## config.mk

```make
export PLATFORM = asap7
export DESIGN_NAME = controle_navegacao
export DESIGN_NICKNAME = d
export VERILOG_FILES = /design/src/rtl/controle_navegacao.sv
export SDC_FILE = /design/constraint.sdc
export NUM_CORES = 1
export LEC_CHECK = 0
export ABC_CLOCK_PERIOD_IN_PS = 819
export BUFFER_PORTS_ARGS = -buffer_cell BUFx2_ASAP7_75t_R
export CAP_MARGIN = 10
export CORE_MARGIN = 2
export CORE_UTILIZATION = 60
export CORNER = TC
export DETAILED_ROUTE_END_ITERATION = 10
export PLACE_DENSITY = 0.85
export SYNTH_ARGS = -nofsm -noshare
export SYNTH_HDL_FRONTEND = slang
export SYNTH_SLANG_ARGS = --single-unit
```

## constraint.sdc

```tcl
# times in ps, capacitances in fF
create_clock -name clockc3 -period 819 [get_ports clockc3]
set_input_delay 40.95 -clock clockc3 [delete_from_list [all_inputs] [get_ports clockc3]]
set_output_delay 40.95 -clock clockc3 [all_outputs]
set_load 5 [all_outputs]
```

## src/rtl/controle_navegacao.sv

```systemverilog
// Wall-following navigation controller for a cleaning robot: evaluates sensors,
// then runs one atomic action (advance, left/right turn, brush) or latches stuck.
module controle_navegacao #(
   parameter int T_REMOVE  = 4,
   parameter int MAX_GIROS = 4
) (
   input  logic       clockc3,
   input  logic       reset,
   input  logic       enable,
   input  logic       head,
   input  logic       left,
   input  logic       under,
   output logic       girar,
   output logic       avancar,
   output logic       remover,
   output logic       preso,
   output logic [2:0] estado,
   output logic [7:0] passos
);

   typedef enum logic [2:0] {
      IDLE     = 3'b000,
      AVALIA   = 3'b001,
      AVANCA   = 3'b010,
      GIRA_ESQ = 3'b011,
      GIRA_DIR = 3'b100,
      REMOVE   = 3'b101,
      PRESO    = 3'b110
   } state_t;

   localparam logic [2:0] GirosMax  = 3'(MAX_GIROS);
   localparam logic [3:0] RemoveEnd = 4'(T_REMOVE - 1);

   state_t     state_q, state_d;
   logic [7:0] passos_q, passos_d;
   logic [2:0] giros_q, giros_d;
   logic       ignoraEsq_q, ignoraEsq_d;
   logic [1:0] giroCnt_q, giroCnt_d;
   logic [3:0] remCnt_q, remCnt_d;
   logic [2:0] girosInc;

   always_ff @(posedge clockc3 or posedge reset) begin
      if (reset) begin
         state_q     <= IDLE;
         passos_q    <= 8'd0;
         giros_q     <= 3'd0;
         ignoraEsq_q <= 1'b0;
         giroCnt_q   <= 2'd0;
         remCnt_q    <= 4'd0;
      end else begin
         state_q     <= state_d;
         passos_q    <= passos_d;
         giros_q     <= giros_d;
         ignoraEsq_q <= ignoraEsq_d;
         giroCnt_q   <= giroCnt_d;
         remCnt_q    <= remCnt_d;
      end
   end

   // Turns count toward the stuck limit; the counter saturates so it never wraps past it.
   assign girosInc = (giros_q == GirosMax) ? giros_q : giros_q + 3'd1;

   always_comb begin
      state_d     = state_q;
      passos_d    = passos_q;
      giros_d     = giros_q;
      ignoraEsq_d = ignoraEsq_q;
      giroCnt_d   = giroCnt_q;
      remCnt_d    = remCnt_q;
      case (state_q)
         IDLE: begin
            if (enable) state_d = AVALIA;
         end
         AVALIA: begin
            if (!enable)                   state_d = IDLE;
            else if (under)                state_d = REMOVE;
            else if (!left && !ignoraEsq_q) state_d = GIRA_ESQ;
            else if (!head)                state_d = AVANCA;
            else                           state_d = GIRA_DIR;
         end
         AVANCA: begin
            passos_d    = passos_q + 8'd1;
            giros_d     = 3'd0;
            ignoraEsq_d = 1'b0;
            state_d     = AVALIA;
         end
         GIRA_ESQ: begin
            ignoraEsq_d = 1'b1;
            giros_d     = girosInc;
            state_d     = (girosInc == GirosMax) ? PRESO : AVALIA;
         end
         GIRA_DIR: begin
            if (giroCnt_q == 2'd2) begin
               giroCnt_d   = 2'd0;
               giros_d     = girosInc;
               ignoraEsq_d = 1'b0;
               state_d     = (girosInc == GirosMax) ? PRESO : AVALIA;
            end else begin
               giroCnt_d = giroCnt_q + 2'd1;
            end
         end
         REMOVE: begin
            if (remCnt_q == RemoveEnd) begin
               remCnt_d = 4'd0;
               state_d  = AVALIA;
            end else begin
               remCnt_d = remCnt_q + 4'd1;
            end
         end
         PRESO: begin
            if (!enable) begin
               state_d     = IDLE;
               giros_d     = 3'd0;
               ignoraEsq_d = 1'b0;
            end
         end
         default: state_d = IDLE;
      endcase
   end

   // Action outputs come straight from the state register so sensors never glitch them.
   assign girar   = (state_q == GIRA_ESQ) || (state_q == GIRA_DIR);
   assign avancar = (state_q == AVANCA);
   assign remover = (state_q == REMOVE);
   assign preso   = (state_q == PRESO);
   assign estado  = state_q;
   assign passos  = passos_q;

endmodule

```

; ---- Word-level counts from Yosys, hierarchy flattened
; Cells that the tools add are included.
; W data, S select, Z words.
[op_classes]
add_sub_neg = 4
n_eq_ne = 14
n_mux = 18
reduce_logical = 8
[op_table]
columns = operator, count
row1 = $mux W3, 11
row2 = $pmux W3 S7, 1
row3 = $eq A3 B3 Y1 const B, 5
row4 = $pmux W3 S4, 1
row5 = $add A8 B1 Y8 const B, 1
row6 = $eq A3 B2 Y1 const B, 2
row7 = $ne A2 B2 Y1 const B, 3
row8 = $add A4 B1 Y4 const B, 1
row9 = $eq A4 B2 Y1 const B, 1
row10 = $mux W4, 1
row11 = $pmux W1 S4, 1
row12 = $reduce_and A4 Y1, 1
row13 = $reduce_bool A4 Y1, 1
row14 = $add A3 B1 Y3 const B, 1
row15 = $eq A3 B1 Y1 const B, 1
row16 = $logic_not A3 Y1, 1
row17 = $reduce_and A3 Y1, 1
row18 = $add A2 B1 Y2 const B, 1
row19 = $eq A2 B2 Y1 const B, 1
row20 = $logic_not A1 Y1, 2
row21 = $mux W1, 2
row22 = $mux W2, 1
row23 = $ne A2 B1 Y1 const B, 1
row24 = $logic_and A1 B1 Y1, 1
row25 = $logic_or A1 B1 Y1, 1
[word_totals]
register_bits = 21
output_inout_bits = 15
elab_cells = 50

; ---- Longest topological paths before layout
; Gate-level depths: netlist of run 1.
[logic_depth]
ltp_word = 6
depth_mapped = 7

; ---- Worst setup path after synthesis of run 1
; OpenSTA, ideal clock, no wires.
[synth_timing]
path_type = register to register
from = reg state_q[0], in the netlist estado[0]
to = reg passos_q[7], in the netlist passos[7]
setup_ps = 28.0
arrival_ps = 251.1
required_time_ps = 791.0
slack_ps = 539.9
path_stages_with_launch = 7
synth_period_minus_slack_ps = 279.1
path_cell_list = DFFASRHQNx1 BUFx6f INVx3 OR3x1 OR4x1 OR5x1 XNOR2x1
[synth_via]
elab_chain_cells = 1
[synth_rtl]
columns = item, line
row1 = start: declaration, 34  ; state_t state_q, state_d;
row2 = start signal: assignment, 51  ; state_q <= state_d;
row3 = $eq A3 B2 Y1, 70  ; case (state_q)
row4 = end signal: assignment, 52  ; passos_q <= passos_d;
row5 = end: declaration, 35  ; logic [7:0] passos_q, passos_d;
; Every way passes these cells.
; A chain may end at the register's enable or synchronous reset.

; ---- Worst setup path after layout of run 1
[layout_timing]
from = reg state_q[1], in the netlist estado[1]
to = out girar
[layout_via]
elab_chain_cells = 2
elab_cells_between_ends = 3
classes_between = eq/ne: 2 / reduce/logical: 1
[layout_rtl]
columns = item, line
row1 = $eq A3 B2 Y1 or $eq A3 B3 Y1 (tied branches), 122  ; assign girar = (state_q == GIRA_ESQ) || (state_q == GIRA_DIR);
row2 = $logic_or A1 B1 Y1 *, 122
row3 = end: declaration, 13  ; output logic girar,
; Mark *: on every way between the ends. The rest lies on a longest branch, timed or not.

==> results by group, run 1 <==
Run status
  • Status: finished, final reports clean

Drt
  • Routed length on M4: around 31 µm
  • Routed vias/inst: between 5 and 6
  • Initial DRC count: 39
  • DRC viols: 0
  • Wire per inst: roughly 1.5 µm
  • WL M2: ~110 µm
  • TritonRoute pass-1 iters: 4
  • M3 Routed Length: about 150 µm
  • Routed WL: between 300 and 400 µm
  • Post-route ant nets: 0
  • Vias: between 1k and 1.5k

Synthesis
  • Yosys top cell by area: DFFASRHQNx1
  • Sequential-to-total area share from yosys stat: 45.54%
  • Synth top area share: a little under half
  • Post-synth top flop: DFFASRHQNx1
  • Synth unique cells: 29
  • Post-Syn Instances: 123
  • Yosys reg bits: 21
  • Syn. warnings: 1
  • Synth async-reset ratio: between 90% and 100%
  • Synth top cells by count: DFFASRHQNx1 (21), INVx1 (21), AO21x1 (10)
  • Synthesized area: between 15 and 20 µm²
  • Main area contributors after synthesis: DFFASRHQNx1 (46%), XNOR2x2 (7.3%), INVx1 (5.3%)
  • Syn Area/Cell: ~0.14 µm²

Job
  • Max cap viols: 0

Critical path
  • CP endpoint kind: output pin
  • Reg2reg setup slack: approximately 510 ps
  • Worst setup path start: estado[1]$_DFFE_PP0P_
  • R2r worst-path depth: 5
  • Worst r2r src: estado[2]$_DFFE_PP0P_
  • CP arrival: 282 ps
  • Reg2reg end: passos[7]$_DFFE_PP0P_
  • Data required, critical path: about 800 ps
  • Startpoint types: flip-flop
  • Crit Path Class: reg -> out
  • Peak fanout along the critical path: 8
  • CP Capture Point: girar

CTS
  • Total CTS buffers: 3
  • Sinks on Clock Net: 21
  • Max Buffers Root-to-Sink: 2
  • CTS tree: done
  • CTS root buffer: BUFx2
  • CTS clk-pin slew, worst paths: 35 ps
  • Cts repair resizes: 0
  • CTS H-tree lvls: 1
  • CTS Hold Buffers Added: 0
  • Post-CTS Setup Bufs: 0
  • Skew-Pair Late Insertion Delay: roughly 47 ps

Hold path
  • Hold Crit Class: in -> reg

Power
  • PwrDens: ~6100 nW/µm²
  • Leakage: 0.01424 µW
  • Worst vdd ir: between 3000 and 4000 µV

STA
  • Fmax: 3099 MHz
  • Slew HR: ~46%
  • Final period utilization: 39.39%
  • Max Slew Vio Count: 0
  • Clock skew: 4.320 ps
  • WHS: about 12 ps
  • RSZ-0062 raised after global routing: false
  • Setup violations, final: 0
  • TNS Setup: 0 ps
  • Least-Margin Pin Slew: approximately 170 ps
  • Fin worst setup slack: a little under 500 ps
  • Fin crit period: 322.6 ps
  • Final hold vios: 0

Global routing
  • First-pass GRT wire length: roughly 510 µm
  • Overall Global Routing Usage: 4.436%
  • Aggregate global routing overflow: 0
  • Vias in the first global route: approximately 1.1k
  • Pin count of the biggest net entering global routing: 22

Place
  • Placer Congestion: 0.5420
  • HPWL after DPL: 246.1 µm
  • IO buf count: 20
  • DP Area: around 20 µm²
  • Dpl ws: 517.1 ps

Floorplanning
  • Initial Util: around 64%
  • Core Area: roughly 27 µm²
  • Die span in y: roughly 9.4 µm
  • Core Rows: 19
  • Number of top-level pins: 21
  • Die area: ~88 µm²
  • Die X: ~9.4 µm

Layout
  • Antenna diodes: 0
  • Finished Cell Area: 20.85 µm²
  • Final nets: between 150 and 200
  • Layout cell share with drive strength beyond 1: around 29%
  • Fill count: around 150
  • Synthesis-to-finish area growth: 19.27%
-- cells in the final DEF, fill, tap and decap left out, types with 4 or more instances in the layout --
master,count
AO22x1,4
AO21x1,10
TIEHIx1,21
AND2x2,4
NAND2x1,8
DFFASRHQNx1,21
XNOR2x2,8
INVx1,21
OR3x1,7
BUFx2,24
NOR2x1,7
-- power by group --
part / internal [µW] / total [µW] / switching (µW)
Sequential: 34.8 / 46.6 / 11.8
Combinational: 29.9 / 66.1 / 36.2
Clock: 4.99 / 13.9 / 8.87
Total: 69.7 / 127 / 56.8
-- metal layers --
layer | part of all wire, % | vias up | GRT usage (%)
M6 | 0 | 0 | 0
M2 | 35 | 628 | 9.031
M1 | - | 457 | -
M7 | 0 | - | 0
M4 | 10 | 17 | 1.974
M5 | 4.0 | 0 | 1.813
M3 | 50 | 69 | 8.833
-- worst min path at each step --
stage	end	start	depth (start not counted)
4_1_cts	estado[1]$_DFFE_PP0P_	enable	2
3_3_place_gp	remCnt_q[2]$_DFFE_PP0P_	remCnt_q[2]$_DFFE_PP0P_	1
2_1_floorplan	estado[1]$_DFFE_PP0P_	enable	1
5_1_grt	estado[1]$_DFFE_PP0P_	enable	2
3_5_place_dp	remCnt_q[2]$_DFFE_PP0P_	remCnt_q[2]$_DFFE_PP0P_	1
6_report	estado[1]$_DFFE_PP0P_	enable	2
-- sequential cells by signal, summed over array words and instances (netlist names) --
register,cells
passos,8
remCnt_q,4
estado,3
giros_q,3
giroCnt_q,2
ignoraEsq_q,1
-- worst max-delay path, stage by stage, from the launching register on --
cell and delay [ps]:
DFFASRHQNx1 91, INVx2 24, OR3x1 42, OA21x2 29, INVx2 16, BUFx2 30
-- kinds of logic (layout without fill, tap and decap cells) --
| kind of cell | count (synthesis) | in the layout | share of synthesized area (%) |
|---|---|---|---|
| AND/OR/NAND/NOR | 36 | 36 | 18.60 |
| buffers and inverters | 28 | 49 | 9.008 |
| AO/OA/AOI/OAI | 27 | 27 | 17.26 |
| flip-flops | 21 | 21 | 45.54 |
| XOR/XNOR | 10 | 10 | 9.341 |
| other | 1 | 21 | 0.2502 |
-- final cells by class --
type	count	area, µm²	area share [%]
Multi-Input combinational cell	73	7.902	37.90
Sequential cell	21	7.961	38.18
Clock buffer	4	0.2916	1.399
Tie cell	21	0.9185	4.406
Inverter	25	1.210	5.804
Timing Repair Buffer	20	1.458	6.993
Tap cell	38	1.108	5.315
-- metrics by stage --
stage                     cells  util [%]  power, µW
final                       202     76.80      126.5
after global routing        202     76.80      132.2
after CTS                   202     76.80      127.2
after detailed placement    198     75.73      113.7
after global placement      198     75.73      112.3
after floorplan             143         -      105.9
No activity file was read; power rests on OpenSTA's default activity.
==> run 2: changes to the inputs <==
==> config.mk (replaced) <==
export PLATFORM = asap7
export DESIGN_NAME = controle_navegacao
export DESIGN_NICKNAME = d
export VERILOG_FILES = /design/src/rtl/controle_navegacao.sv
export SDC_FILE = /design/constraint.sdc
export NUM_CORES = 1
export LEC_CHECK = 0
export ABC_CLOCK_PERIOD_IN_PS = 309
export BUFFER_PORTS_ARGS = -buffer_cell BUFx2_ASAP7_75t_R
export CAP_MARGIN = 10
export CORE_MARGIN = 2
export CORE_UTILIZATION = 56
export CORNER = TC
export DETAILED_ROUTE_END_ITERATION = 10
export PLACE_DENSITY = 0.8
export SYNTH_ARGS = -nofsm -noshare
export SYNTH_HDL_FRONTEND = slang
export SYNTH_SLANG_ARGS = --single-unit
==> constraint.sdc (replaced) <==
# times in ps, capacitances in fF
create_clock -name clockc3 -period 309 [get_ports clockc3]
set_input_delay 15.45 -clock clockc3 [delete_from_list [all_inputs] [get_ports clockc3]]
set_output_delay 15.45 -clock clockc3 [all_outputs]
set_load 5 [all_outputs]
==> results by group, run 2 (synthesis results as in run 1) <==
CTS
  • Post-CTS Setup Bufs: 0
  • Total CTS buffers: 3
  • Sinks on Clock Net: 21
  • CTS clk-pin slew, worst paths: around 37 ps
  • CTS tree: done
  • CTS root buffer: BUFx2
  • Max Buffers Root-to-Sink: 2
  • CTS H-tree lvls: 1
  • CTS Hold Buffers Added: 1
  • Skew-Pair Late Insertion Delay: around 47 ps
  • Cts repair resizes: 0

Power
  • PwrDens: ~16,000 nW/µm²
  • Worst vdd ir: around 10,000 µV
  • Leakage: 0.01496 µW

STA
  • Least-Margin Pin Slew: 168.6 ps
  • Max Slew Vio Count: 0
  • RSZ-0062 raised after global routing: false
  • Fmax: approximately 3400 MHz
  • Setup violations, final: 0
  • Clock skew: around 5 ps
  • Final period utilization: a little over nine tenths
  • TNS Setup: 0 ps
  • Final hold vios: 0
  • Fin crit period: roughly 300 ps
  • Slew HR: a little under half

Layout
  • Finished Cell Area: roughly 21 µm²
  • Most frequent cells in the layout: BUFx2 (24), INVx1 (21), DFFASRHQNx1 (21), TIEHIx1 (21), AO21x1 (10)
  • Post-Layout Cell Count: between 200 and 250
  • Layout cell share with drive strength beyond 1: 30.36%
  • Final core occ: between 70 and 80%
  • Antenna diodes: 0
  • Commonest non-fill, non-tap cell in the layout: BUFx2
  • Final nets: 175
  • Synthesis-to-finish area growth: 22.27%
  • Max FFs per register: 8
  • Fill count: around 170

Place
  • HPWL after DPL: ~260 µm
  • Placed instance count: ~200
  • DP Area: ~21 µm²
  • IO buf count: 20
  • Placer Congestion: 0.5289

Critical path
  • R2r worst-path depth: 5
  • Data required, critical path: 294 ps
  • CP endpoint kind: output pin
  • Peak fanout along the critical path: 8
  • Worst setup path start: estado[2]$_DFFE_PP0P_
  • Reg2reg setup slack: 35 ps
  • Reg2reg end: passos[7]$_DFFE_PP0P_
  • CP arrival: between 200 and 300 ps
  • Startpoint types: flip-flop
  • Worst r2r src: estado[2]$_DFFE_PP0P_
  • Crit Path Class: reg -> out

Drt
  • Post-route ant nets: 0
  • Routed length on M4: 33 µm
  • Vias: roughly 1.2k
  • TritonRoute pass-1 iters: 4
  • Routed WL: about 300 µm
  • Top sig layer: M5
  • Routed vias/inst: approximately 5.8
  • Initial DRC count: 37
  • M3 Routed Length: ~150 µm
  • DRC viols: 0
  • WL M2: between 100 and 150 µm
  • Wire per inst: around 1.5 µm

Global routing
  • Aggregate global routing overflow: 0
  • Pin count of the biggest net entering global routing: 22
  • Vias in the first global route: 1,133
  • Overall Global Routing Usage: 4.250%
  • First-pass GRT wire length: between 500 and 600 µm

Hold path
  • Hold Crit Class: in -> reg
  • Worst hold endpoint: estado[1]$_DFFE_PP0P_
  • Hold depth: 3
  • Hold_sp: enable

Floorplanning
  • Die area: between 90 and 100 µm²
  • Core Rows: 20
  • Core Area: ~30 µm²
  • Initial Util: about three fifths
  • Die span in y: ~9.6 µm
  • Die X: 9.587 µm
  • Number of top-level pins: 21

Job
  • Max cap viols: 0

Run status
  • Status: finished, final reports clean
==> run 2: how the worst max path moves through the flow <==
stage / cells past startpoint / slack (ps) / end
6_report: 5 / 14 / girar
5_1_grt: 5 / 7 / girar
4_1_cts: 5 / 13 / girar
3_5_place_dp: 5 / 35 / passos[7]$_DFFE_PP0P_
3_3_place_gp: 5 / 43 / passos[7]$_DFFE_PP0P_
2_1_floorplan: 6 / 30 / passos[7]$_DFFE_PP0P_
==> run 2: layout make-up <==
class / instances / area, µm² / area share (%)
Inverter: 25 / 1.210 / 5.662
Sequential cell: 21 / 7.961 / 37.24
Tap cell: 40 / 1.166 / 5.457
Tie cell: 21 / 0.9185 / 4.297
Multi-Input combinational cell: 73 / 7.902 / 36.97
Clock buffer: 4 / 0.4228 / 1.978
Timing Repair Buffer: 24 / 1.793 / 8.390
==> run 2: power by group <==
part | total (µW) | internal [µW] | switching, µW
clock | 47.8 | 23.6 | 24.2
combinational | 191 | 84.2 | 106
sequential | 114 | 92.1 | 21.9
total | 352 | 200 | 152
==> run 2: worst max-delay path, cell delays in order, from the launching register on <==
cell and delay [ps]:
DFFASRHQNx1 80, BUFx3 36, OR3x1 41, OA21x2 28, INVx2 16, BUFx2 30
==> run 2: metrics by stage <==
stage	hold WS, ps	setup WS [ps]	power, µW
final	3.436	14.45	352.4
after global routing	4.164	6.959	365.6
after CTS	2.755	12.98	354.1
after detailed placement	45.45	35.23	307.0
after global placement	44.31	42.76	303.4
after floorplan	22.09	29.90	280.7
==> run 2: metal layers <==
metal  GRT usage, %  up-vias
M4            2.070       17
M7                0        -
M5            1.870        0
M3            8.353       71
M1                -      464
M2            8.568      644
M6                0        0
==> run 3: changes to the inputs <==
--- a/config.mk
+++ b/config.mk
@@ -5,14 +5,15 @@
 export SDC_FILE = /design/constraint.sdc
 export NUM_CORES = 1
 export LEC_CHECK = 0
+export ABC_AREA = 1
 export ABC_CLOCK_PERIOD_IN_PS = 309
 export BUFFER_PORTS_ARGS = -buffer_cell BUFx2_ASAP7_75t_R
 export CAP_MARGIN = 10
 export CORE_MARGIN = 2
-export CORE_UTILIZATION = 56
+export CORE_UTILIZATION = 58
 export CORNER = TC
 export DETAILED_ROUTE_END_ITERATION = 10
-export PLACE_DENSITY = 0.8
+export PLACE_DENSITY = 0.81
 export SYNTH_ARGS = -nofsm -noshare
 export SYNTH_HDL_FRONTEND = slang
 export SYNTH_SLANG_ARGS = --single-unit
==> results by group, run 3 <==
Layout
  • Most frequent cells in the layout: NOR2x1 (28), BUFx2 (25), INVx1 (24)
  • Synthesis-to-finish area growth: 15.90%
  • Layout cell share with drive strength beyond 1: a little over a quarter
  • Commonest non-fill, non-tap cell in the layout: NOR2x1
  • Final nets: 214
  • Final core occ: approximately 71%
  • Antenna diodes: 0
  • Max FFs per register: 8

Floorplanning
  • Die X: approximately 10 µm
  • Die span in y: 10.20 µm
  • Core Area: 36.25 µm²
  • Initial Util: around 60%
  • Die area: around 100 µm²
  • Core Rows: 22
  • Number of top-level pins: 21

STA
  • Fin crit period: roughly 280 ps
  • Fmax: around 3500 MHz
  • Fin worst setup slack: 27.10 ps
  • Setup violations, final: 0
  • Max Slew Vio Count: 0
  • Final hold vios: 0
  • TNS Setup: 0 ps
  • WHS: slightly below 6 ps
  • Slew HR: 45.07%
  • Least-Margin Pin Slew: around 180 ps
  • RSZ-0062 raised after global routing: false
  • Final period utilization: approximately 91%
  • Clock skew: about 3.6 ps

Critical path
  • Worst setup path start: estado[0]$_DFFE_PP0P_
  • CP endpoint kind: output pin
  • Reg2reg setup slack: roughly 53 ps
  • R2r worst-path depth: 7
  • Crit Path Class: reg -> out
  • Reg2reg end: giros_q[2]$_DFFE_PP0P_
  • Startpoint types: flip-flop
  • Most used cell, CP: NOR2x1
  • Crit-path cells: BUFx3, NAND2x1, NOR2x1, NOR2x1, INVx1, BUFx2
  • Data required, critical path: between 200 and 300 ps
  • CP arrival: approximately 270 ps
  • Worst r2r src: estado[2]$_DFFE_PP0P_
  • CP Capture Point: girar
  • Peak fanout along the critical path: 7
  • CP max stage cell: DFFASRHQNx1
  • CP max stage delay: 63 ps

Place
  • HPWL after DPL: between 200 and 300 µm
  • IO buf count: 20
  • Placer Congestion: 0.5266
  • Dpl ws: 57.37 ps

CTS
  • Total CTS buffers: 3
  • Max Buffers Root-to-Sink: 2
  • CTS tree: done
  • CTS H-tree lvls: 1
  • CTS clk-pin slew, worst paths: 36 ps
  • CTS root buffer: BUFx2
  • Skew-Pair Late Insertion Delay: 47 ps
  • Post-CTS Setup Bufs: 0
  • Sinks on Clock Net: 21

Synthesis
  • Sequential-to-total area share from yosys stat: 35.73%
  • Post-Syn Instances: ~160
  • Synth unique cells: 25
  • Synth async-reset ratio: 100.0%
  • Synth top cells by count: NOR2x1 (28), INVx1 (24), DFFASRHQNx1 (21)
  • Post-synth top flop: DFFASRHQNx1
  • Main area contributors after synthesis: DFFASRHQNx1 (36%), NOR2x1 (11%), NAND2x1 (7.9%)
  • Syn. warnings: 1
  • Most common cell in the netlist: NOR2x1
  • Yosys reg bits: 21
  • Yosys top cell by area: DFFASRHQNx1
  • Synth top area share: between 30% and 40%
  • Syn Area/Cell: approximately 0.14 µm²
  • Synthesized area: between 20 and 25 µm²

Drt
  • DRC viols: 0
  • Routed vias/inst: between 5 and 6
  • Post-route ant nets: 0
  • TritonRoute pass-1 iters: 2
  • Initial DRC count: 19
  • Routed WL: between 300 and 400 µm
  • Wire per inst: 1.398 µm
  • Vias: about 1.3k

Global routing
  • Vias in the first global route: between 1k and 1.5k
  • First-pass GRT wire length: roughly 600 µm
  • Overall Global Routing Usage: ~4.5%
  • Aggregate global routing overflow: 0
  • Pin count of the biggest net entering global routing: 22

Run status
  • Status: finished, final reports clean

Power
  • Leakage: between 0.015 and 0.02 µW
  • Tot Pwr: roughly 520 µW
  • Worst vdd ir: roughly 5200 µV
  • PwrDens: ~20,000 nW/µm²

Hold path
  • Hold Crit Class: in -> async

Job
  • Max cap viols: 0
[run 3: what timing repair did]
action                                  in CTS  in global routing
endpoints found under the setup margin       0                  0
gates resized for setup                      0                  0
endpoints found under the hold margin        1                  0
hold buffers                                 1                  0
[run 3: how the worst min path moves through the flow]
stage	from	to	slack, ps
2_1_floorplan	enable	estado[1]$_DFFE_PP0P_	34
3_3_place_gp	enable	estado[1]$_DFFE_PP0P_	58
3_5_place_dp	enable	estado[1]$_DFFE_PP0P_	59
4_1_cts	under	estado[2]$_DFFE_PP0P_	8
5_1_grt	under	estado[2]$_DFFE_PP0P_	9
6_report	reset	passos[1]$_DFFE_PP0P_	6
[run 3: final cells by class]
cell class	count	area [µm²]
Timing Repair Buffer	23	1.764
Inverter	30	1.706
Tie cell	21	0.9185
Multi-Input combinational cell	108	11.90
Fill cell	203	10.42
Tap cell	44	1.283
Clock buffer	4	0.2916
Sequential cell	21	7.961
[run 3: stage by stage]
stage	instances	cell area, µm²
2_1_floorplan	184	23.15
3_3_place_gp	246	25.46
3_5_place_dp	246	25.46
4_1_cts	251	25.82
5_1_grt	251	25.82
6_report	251	25.82
[run 3: worst max-delay path: cells and delay by family (launching register included)]
family | cells | cell delay (ps)
DFF | 1 | 63
buffers and inverters | 3 | 75
and+or+nand+nor | 3 | 78
[run 3: where the power goes]
| part | total [µW] | internal [µW] | switching (µW) |
|---|---|---|---|
| Combinational | 348 | 123 | 225 |
| Sequential | 137 | 103 | 33.5 |
| Clock | 37.9 | 13.3 | 24.7 |
[run 3: logic make-up after synthesis]
family / after synthesis / synth area share, %
compound gates: 24 / 11.85
xor+xnor: 8 / 5.825
buf+inv: 34 / 10.67
flops: 21 / 35.73
other cells: 1 / 0.1963
simple gates: 76 / 35.73
[run 3: layer usage]
layer	wire, µm	global-route usage (%)
M3	175	9.005
M6	0	0
M4	38	2.160
M2	129	9.351
M5	8	1.153
M7	0	0
